<file path="src/rtl/merge2_rr_pkg.sv">
// rtl/merge2_rr_pkg.sv - shared constants for the two-input round-robin merge
package merge2_rr_pkg;

    localparam logic SRC_IN0 = 1'b0;
    localparam logic SRC_IN1 = 1'b1;

endpackage

</file>
<file path="src/rtl/merge2_rr_if.sv">
// rtl/merge2_rr_if.sv - producer/consumer handshake bundle around merge2_rr
interface merge2_rr_if #(
    parameter int nbits = 8
);
    logic             in0_val;
    logic             in0_rdy;
    logic [nbits-1:0] in0_msg;
    logic             in1_val;
    logic             in1_rdy;
    logic [nbits-1:0] in1_msg;
    logic             out_val;
    logic             out_rdy;
    logic [nbits-1:0] out_msg;
    logic             out_src;

    modport slave (
        input  in0_val, in0_msg, in1_val, in1_msg, out_rdy,
        output in0_rdy, in1_rdy, out_val, out_msg, out_src
    );

    modport master (
        output in0_val, in0_msg, in1_val, in1_msg, out_rdy,
        input  in0_rdy, in1_rdy, out_val, out_msg, out_src
    );
endinterface

</file>
<file path="src/rtl/merge2_rr_arb.sv">
// rtl/merge2_rr_arb.sv - two-way round-robin arbiter with a one-bit priority pointer
module merge2_rr_arb
    import merge2_rr_pkg::*;
(
    input  logic clk,
    input  logic rst,
    input  logic in0_val,
    input  logic in1_val,
    input  logic acc_en,
    output logic grant0,
    output logic grant1
);

    logic prio;

    // prio only breaks ties; a lone requester always wins
    always_comb begin
        grant0 = in0_val & (~in1_val | (prio == SRC_IN0));
        grant1 = in1_val & (~in0_val | (prio == SRC_IN1));
    end

    // the port just served becomes least favoured
    always_ff @(posedge clk) begin
        if (rst) begin
            prio <= SRC_IN0;
        end else if (acc_en) begin
            prio <= grant1 ? SRC_IN0 : SRC_IN1;
        end
    end

endmodule

</file>
<file path="src/rtl/merge2_rr.sv">
// rtl/merge2_rr.sv - round-robin merge of two val/rdy streams into a one-entry output buffer
module merge2_rr
    import merge2_rr_pkg::*;
#(
    parameter int nbits = 8
) (
    input  logic           clk,
    input  logic           rst,
    merge2_rr_if.slave     bus
);

    logic             grant0;
    logic             grant1;
    logic             can_acc;
    logic             accept;
    logic [nbits-1:0] mux_out;
    logic             out_val_q;
    logic [nbits-1:0] out_msg_q;
    logic             out_src_q;

    merge2_rr_arb u_arb (
        .clk     (clk),
        .rst     (rst),
        .in0_val (bus.in0_val),
        .in1_val (bus.in1_val),
        .acc_en  (accept),
        .grant0  (grant0),
        .grant1  (grant1)
    );

    // a draining entry frees the slot in the same cycle for full throughput
    assign can_acc = ~out_val_q | bus.out_rdy;
    assign accept  = can_acc & (grant0 | grant1) & ~rst;

    assign bus.in0_rdy = can_acc & grant0 & ~rst;
    assign bus.in1_rdy = can_acc & grant1 & ~rst;

    assign mux_out = grant1 ? bus.in1_msg : bus.in0_msg;

    always_ff @(posedge clk) begin
        if (rst) begin
            out_val_q <= 1'b0;
            out_msg_q <= '0;
            out_src_q <= SRC_IN0;
        end else if (accept) begin
            out_val_q <= 1'b1;
            out_msg_q <= mux_out;
            out_src_q <= grant1;
        end else if (bus.out_rdy) begin
            out_val_q <= 1'b0;
        end
    end

    assign bus.out_val = out_val_q;
    assign bus.out_msg = out_msg_q;
    assign bus.out_src = out_src_q;

endmodule

</file>
<file path="src/flat_wrapper.sv">
// flat-port wrapper written by rule: the top's interface ports become plain ports
module merge2_rr_flat import merge2_rr_pkg::*;
#(
    parameter int nbits = 8
)
  (clk, rst, bus_in0_val, bus_in0_msg, bus_in1_val, bus_in1_msg, bus_out_rdy, bus_in0_rdy, bus_in1_rdy, bus_out_val, bus_out_msg, bus_out_src);
  merge2_rr_if #(.nbits(nbits)) bus_i ();
  input  logic clk;
  input  logic rst;
  input wire logic [$bits(bus_i.in0_val)-1:0] bus_in0_val;
  input wire logic [$bits(bus_i.in0_msg)-1:0] bus_in0_msg;
  input wire logic [$bits(bus_i.in1_val)-1:0] bus_in1_val;
  input wire logic [$bits(bus_i.in1_msg)-1:0] bus_in1_msg;
  input wire logic [$bits(bus_i.out_rdy)-1:0] bus_out_rdy;
  output wire logic [$bits(bus_i.in0_rdy)-1:0] bus_in0_rdy;
  output wire logic [$bits(bus_i.in1_rdy)-1:0] bus_in1_rdy;
  output wire logic [$bits(bus_i.out_val)-1:0] bus_out_val;
  output wire logic [$bits(bus_i.out_msg)-1:0] bus_out_msg;
  output wire logic [$bits(bus_i.out_src)-1:0] bus_out_src;
  assign bus_i.in0_val = bus_in0_val;
  assign bus_i.in0_msg = bus_in0_msg;
  assign bus_i.in1_val = bus_in1_val;
  assign bus_i.in1_msg = bus_in1_msg;
  assign bus_i.out_rdy = bus_out_rdy;
  assign bus_in0_rdy = bus_i.in0_rdy;
  assign bus_in1_rdy = bus_i.in1_rdy;
  assign bus_out_val = bus_i.out_val;
  assign bus_out_msg = bus_i.out_msg;
  assign bus_out_src = bus_i.out_src;
  merge2_rr #(.nbits(nbits)) u_core (.clk(clk), .rst(rst), .bus(bus_i));
endmodule
</file>
<file path="config.mk">
export PLATFORM = ihp-sg13g2
export DESIGN_NAME = merge2_rr_flat
export DESIGN_NICKNAME = d
export VERILOG_FILES = /design/src/rtl/merge2_rr_pkg.sv /design/src/rtl/merge2_rr_if.sv /design/src/rtl/merge2_rr_arb.sv /design/src/rtl/merge2_rr.sv /design/src/flat_wrapper.sv
export SDC_FILE = /design/constraint.sdc
export NUM_CORES = 1
export LEC_CHECK = 0
export BUFFER_PORTS_ARGS = -buffer_cell sg13g2_buf_2
export CORE_AREA = 35 35 98 101
export DETAILED_ROUTE_END_ITERATION = 12
export DIE_AREA = 0 0 133 136
export SYNTH_ARGS = -nofsm -noshare
export SYNTH_HDL_FRONTEND = slang
export SYNTH_HIERARCHICAL = 1
export SYNTH_SLANG_ARGS = --single-unit
</file>
<file path="constraint.sdc">
create_clock -name clk -period 2.1 [get_ports clk]
set_input_delay 0.21 -clock clk [delete_from_list [all_inputs] [get_ports clk]]
set_output_delay 0.21 -clock clk [all_outputs]
set_load 0.01 [all_outputs]
</file>
==> results of run 1 <==
-- cells by family (layout without fill, tap and decap cells) --
group	Yosys count	in the layout	share of synthesized area [%]
AOI/OAI and AO/OA	4	4	3.53
buffers and inverters	8	44	8.90
DFF	11	11	45.6
muxes	16	16	25.8
other	2	11	1.23
and+or+nand+nor	18	18	15.0
-- worst min path at each step --
stage | start | to | slack (ps) | cells past startpoint
4_1_cts | rst | u_core/bus.out_val | 190 | 2
3_5_place_dp | u_core/bus.out_src | u_core/bus.out_src | 290 | 2
5_1_grt | rst | u_core/u_arb/prio | 200 | 2
3_3_place_gp | u_core/bus.out_src | u_core/bus.out_src | 290 | 2
6_report | rst | u_core/bus.out_val | 200 | 2
2_1_floorplan | rst | u_core/u_arb/prio | 270 | 1
-- where the power goes --
part / switching (mW) / internal, mW
Clock: 0.0438 / 0.0300
Sequential: 0.00690 / 0.308
Combinational: 0.0366 / 0.0560
-- cell usage after synthesis --
library cell	count
dfrbpq_1	11
o21ai_1	1
and3_1	1
tiehi	2
a221oi_1	1
nand2_1	1
nor2b_1	8
nor2b_2	1
and2_1	2
inv_1	5
a21oi_1	2
nand3_1	1
buf_8	1
mux2_2	8
nand2b_1	2
mux2_1	8
nor2_2	1
buf_2	1
buf_16	1
nor3_2	1
-- cells in the final DEF (no fill, tap or decap) --
| master | n |
|---|---|
| dfrbpq_1 | 11 |
| nand2_1 | 1 |
| nor2b_2 | 1 |
| o21ai_1 | 1 |
| a21oi_1 | 2 |
| inv_1 | 6 |
| a221oi_1 | 1 |
| nor2b_1 | 8 |
| nor3_2 | 1 |
| nand2b_1 | 2 |
| buf_1 | 3 |
| and2_1 | 2 |
| mux2_1 | 8 |
| and3_1 | 1 |
| buf_2 | 35 |
| nor2_2 | 1 |
| tiehi | 11 |
| nand3_1 | 1 |
| mux2_2 | 8 |
-- flip-flops by register name, summed over array words and instances, names as in the netlist --
| name | cells |
|---|---|
| u_core/bus.out_val | 1 |
| u_core/u_arb/prio | 1 |
| u_core/bus.out_msg | 8 |
| u_core/bus.out_src | 1 |
-- routing by layer --
layer / up-vias / track usage, % / part of all wire, %
Metal5: - / 0 / 0
Metal4: 0 / 0 / 0
Metal3: 0 / 3.50 / 40
Metal2: 184 / 6.34 / 60
Metal1: 281 / - / -
-- through the flow --
stage               power [mW]  instance area (um2)  instances  setup WS, ps  hold WS [ps]
floorplan                0.383                 1250         68          1110           266
CTS                      0.488                 1520        104           780           191
finish                   0.481                 1520        104           821           195
detailed placement       0.415                 1480        100           758           294
global placement         0.413                 1480        100           854           290
global route             0.502                 1520        104           718           198
-- critical path, delay by kind of cell (launching register included) --
family                 cells  cell delay [ps]
buffers and inverters      2              280
flip-flops                 1              210
AND/OR/NAND/NOR            4              510
AO/OA/AOI/OAI              1              140
-- cell type report --
cell class | count | area share, %
Multi-Input combinational cell | 38 | 34.6
Timing Repair Buffer | 35 | 20.6
Clock buffer | 3 | 1.80
Sequential cell | 11 | 35.6
Inverter | 5 | 1.80
Tie cell | 11 | 5.27
Clock inverter | 1 | 0.359
==> flow_summary.yaml, run 1 <==
floorplanning:
  row_count: 16
  dieArea_um2: 18100
  ioPinCount: 33
  core_um2: 3800
  die_y_um: 136
  initial_core_util_pct: 31.1
  die_w_um: 133
  n_tap_cell: 0
detailed_routing:
  vias_per_cell: 4.47
  drt_wl_total_mm: 3.02
  wl_metal3_mm: 1.21
  dr_wl_metal4_um: 0
  metal2_length_mm: 1.81
  drt-initial-drc-count: 15
  routedWlPerCell_um: 29.0
  drt_first_pass_iters: 3
  ant_nets: 0
  vias: 465
  detail_route.drc_violations: 0
critical_path:
  worstPathCellList: "nand2b_1 -> and2_1 -> nor2_2 -> nor3_2 -> buf_1 -> inv_1 -> a221oi_1"
  crit_type: "flip-flop to flip-flop"
  reg2reg_from: "u_core/u_arb/prio"
  crit_start: "u_core/u_arb/prio"
  cp-start-kind: "flip-flop"
  crit_fanout: 7
  rrSetupSlack_ps: 820
  r2r_end: "u_core/u_arb/prio"
  crit_arrival_ps: 1310
  end_kind: "flip-flop"
  worstPathRequired_ps: 2130
  worst-r2r-cell-count: 7
  crit_path_end: "u_core/u_arb/prio"
  slowest_stage: "buf_1"
  cpPeakStageDelay_ps: 220
global_routing:
  gr-total-overflow: 0
  antenna_found_initial: 0
  grt_usage_pct: 2.37
  grt_pass1_vias: 557
  grt_max_degree: 9
  grt_pass1_wl_mm: 4.33
logic_synthesis:
  syn_inst: 59
  ys_warn_count: 5
  avgSynthCellArea_um2: 20.1
  ys_seq_area_share_pct: 45.6
  synthTopCellsByArea: "dfrbpq_1 (46%), mux2_2 (13%), mux2_1 (12%), nor2b_1 (6.1%), buf_16 (3.8%)"
  yosysTopAreaCell: "dfrbpq_1"
  synthesis.area_um2: 1180
  ys_types: 20
  synth_top_area_share_pct: 45.6
  ys_seq_elements: 11
job:
  maxCapViolations: 0
clock_tree:
  ctsRootBufferMaster: "buf_2"
  numCtsBuffers: 3
  cts_tree: "built"
  path_clk_slew_ps: 70
  clk_latency_ps: 160
  htree_levels: 1
  postCtsSetupBuffers: 0
  postCtsHoldBufs: 0
  cts_resized: 0
  cts_buffer_depth: 2
  cts.sinks: 11
placed_design:
  hpwl_mm: 2.69
  port_buffers: 32
  gp_congestion: 0.506
power:
  p_leak_nw: 148
  p_per_area_nw_per_um2: 318
  vdd_drop_max_v: 0.00193
timing:
  tightest_slew_ps: 184
  finalHoldViolCount: 0
  setup_viol: 0
  max-slew-margin-rel_pct: 92.7
  timing.final.crit_share_pct: 60.9
  drv_fanout: 0
  period_minus_slack_ps: 1280
  timing.fmax_mhz: 782
  final.setup.tns_ps: 0
  rsz0062_at_grt: "false"
  slew_viol_final: 0
  clock_skew_ps: 2.45
cells_and_area:
  utilization_pct: 39.8
  fill_cells: 253
  regArea_um2: 539
  multi_input_area_um2: 524
  diodes: 0
  layout-drive-gt1-share_pct: 44.2
  layout.nets: 126
  area_growth_pct: 28.1
min_path:
  hold_path_class: "primary input to flip-flop"
outcome:
  status: "finished clean"
Power figures use the tool's default switching activity.
==> inputs of run 2 (changes only) <==
--- a/config.mk
+++ b/config.mk
@@ -5,6 +5,7 @@
 export SDC_FILE = /design/constraint.sdc
 export NUM_CORES = 1
 export LEC_CHECK = 0
+export ABC_AREA = 1
 export BUFFER_PORTS_ARGS = -buffer_cell sg13g2_buf_2
 export CORE_AREA = 35 35 98 101
 export DETAILED_ROUTE_END_ITERATION = 12
==> constraint.sdc (replaced) <==
create_clock -name clk -period 1.2 [get_ports clk]
set_input_delay 0.12 -clock clk [delete_from_list [all_inputs] [get_ports clk]]
set_output_delay 0.12 -clock clk [all_outputs]
set_load 0.01 [all_outputs]
==> flow_summary.yaml, run 2 <==
critical_path:
  cpPeakStageDelay_ps: 210
  crit_arrival_ps: 950
  rrSetupSlack_ps: 210
  crit_type: "flip-flop to output port"
  worstPathRequired_ps: 1080
  crit_fanout: 8
  worstPathCellList: "a21oi_1 -> inv_1 -> nor2_1 -> nand2_2 -> buf_1 -> inv_1 -> buf_2"
  slowest_stage: "dfrbpq_1"
  end_kind: "output port"
  cp_common_cell: "inv_1"
  cp-start-kind: "flip-flop"
timing:
  fin_ws_ps: 128
  final.setup.tns_ps: 0
  setup_viol: 0
  tightest_slew_ps: 146
  clock_skew_ps: 9.76
  timing.fmax_mhz: 933
  slew_viol_final: 0
  max-slew-margin-rel_pct: 94.2
  timing.final.crit_share_pct: 89.3
  period_minus_slack_ps: 1070
  rsz0062_at_grt: "false"
  finalHoldViolCount: 0
  drv_fanout: 0
outcome:
  status: "finished clean"
detailed_routing:
  drt-initial-drc-count: 11
  routedWlPerCell_um: 21.5
  metal2_length_mm: 1.57
  vias_per_cell: 4.32
  ant_nets: 0
  drt_first_pass_iters: 4
  wl_metal3_mm: 1.51
  vias: 622
  detail_route.drc_violations: 0
  drt_wl_total_mm: 3.09
  dr_wl_metal4_um: 0
cells_and_area:
  layout_commonest_cell: "buf_2"
  multi_input_area_um2: 570
  area_growth_pct: 31.1
  largest_reg_flops: 8
  fill_cells: 271
  layout.nets: 166
  regArea_um2: 539
  final_cell_mix: "buf_2 (36), nor2b_1 (17), nand2_1 (16)"
  diodes: 0
  layout-drive-gt1-share_pct: 34.0
  stdcell_area_um2: 1660
floorplanning:
  ioPinCount: 33
  n_tap_cell: 0
  die_y_um: 136
  dieArea_um2: 18100
  die_w_um: 133
  initial_core_util_pct: 33.3
  row_count: 16
  core_um2: 3800
logic_synthesis:
  syn_inst: 95
  synth_top_area_share_pct: 42.6
  avgSynthCellArea_um2: 13.3
  synth_ff_type: "dfrbpq_1"
  synthTopCellsByArea: "dfrbpq_1 (43%), nor2b_1 (12%), nand2_1 (9.2%), nand2_2 (6.9%), a21oi_1 (6.4%)"
  ys_types: 17
  ys_seq_area_share_pct: 42.6
  ys_warn_count: 5
  yosysTopAreaCell: "dfrbpq_1"
  ys_seq_elements: 11
  post-synth-top-count-cell: "nor2b_1"
  synthesis.area_um2: 1270
  ys_top_cells_by_count: "nor2b_1 (17), nand2_1 (16), dfrbpq_1 (11), inv_1 (11), a21oi_1 (9)"
clock_tree:
  postCtsHoldBufs: 0
  cts_buffer_depth: 2
  cts_tree: "built"
  clk_latency_ps: 170
  ctsRootBufferMaster: "buf_2"
  cts.sinks: 11
  htree_levels: 1
  numCtsBuffers: 3
  path_clk_slew_ps: 70
placed_design:
  placedInstanceArea_um2: 1620
  preCtsSetupSlack_ps: 183
  hpwl_mm: 2.74
  port_buffers: 32
  gp_congestion: 0.510
global_routing:
  grt_usage_pct: 2.39
  grt_pass1_vias: 677
  grt_pass1_wl_mm: 4.56
  antenna_found_initial: 0
  gr-total-overflow: 0
  grt_max_degree: 9
power:
  vdd_drop_max_v: 0.00244
  p_leak_nw: 136
  p_per_area_nw_per_um2: 524
job:
  maxCapViolations: 0
min_path:
  hold_path_class: "primary input to flip-flop"
run 2: cell count changes in the layout (fill, tap and decap cells not counted), sizes merged, moves of 4 or more:
cell	delta
a21oi	+8
buf	+4
inv	+10
mux2	-16
nand2	+23
nand3	+6
nor2b	+8
run 2: critical path, delay by kind of cell (launching register included):
family / cells / cell delay, ps
AND/OR/NAND/NOR: 2 / 140
flip-flops: 1 / 210
AO/OA/AOI/OAI: 1 / 70
buffers and inverters: 4 / 360
run 2: worst paths after layout:
check	end	cells past startpoint	start
setup / recovery	bus_in0_rdy	7	u_core/u_arb/prio
hold / removal	u_core/bus.out_val	2	rst
hold reg to reg	u_core/bus.out_src	2	u_core/bus.out_src
setup reg to reg	u_core/bus.out_msg[3]	10	u_core/u_arb/prio
run 2: layout make-up:
type	instances	share of cell area, %
Clock inverter	1	0.328
Sequential cell	11	32.5
Clock buffer	3	1.64
Multi-Input combinational cell	64	34.3
Tie cell	11	4.81
Inverter	15	5.79
Timing Repair Buffer	39	20.7
run 2: report_power, final:
| group | total, mW | switching (mW) | internal, mW |
|---|---|---|---|
| registers | 0.551 | 0.0112 | 0.539 |
| clock network | 0.134 | 0.0810 | 0.0526 |
| logic | 0.185 | 0.0953 | 0.0897 |
run 2: metal layers:
layer / up-vias / GRT usage [%] / part of all wire (%)
Metal5: - / 0 / 0
Metal4: 0 / 0 / 0
Metal3: 0 / 4.10 / 49
Metal2: 236 / 5.63 / 51
Metal1: 386 / - / -
run 2: cell families after synthesis:
| group | after synthesis | synth area share, % |
|---|---|---|
| AO/OA/AOI/OAI | 12 | 9.03 |
| buffers and inverters | 18 | 11.3 |
| flip-flops | 11 | 42.6 |
| other | 2 | 1.15 |
| AND/OR/NAND/NOR | 52 | 36.0 |
run 2: per-stage QoR:
step	total power, mW	instances	util, %	hold WS, ps
CTS	0.880	143	43.4	82.7
global placement	0.745	139	42.6	278
global route	0.915	144	43.7	89.4
detailed placement	0.749	139	42.6	279
floorplan	0.676	104	-	176
finish	0.869	144	43.7	88.7
run 2: timing repair:
item / in CTS / in global routing
resized for setup: 0 / 1
setup buffers: 0 / 1
setup endpoints to repair: 0 / 1
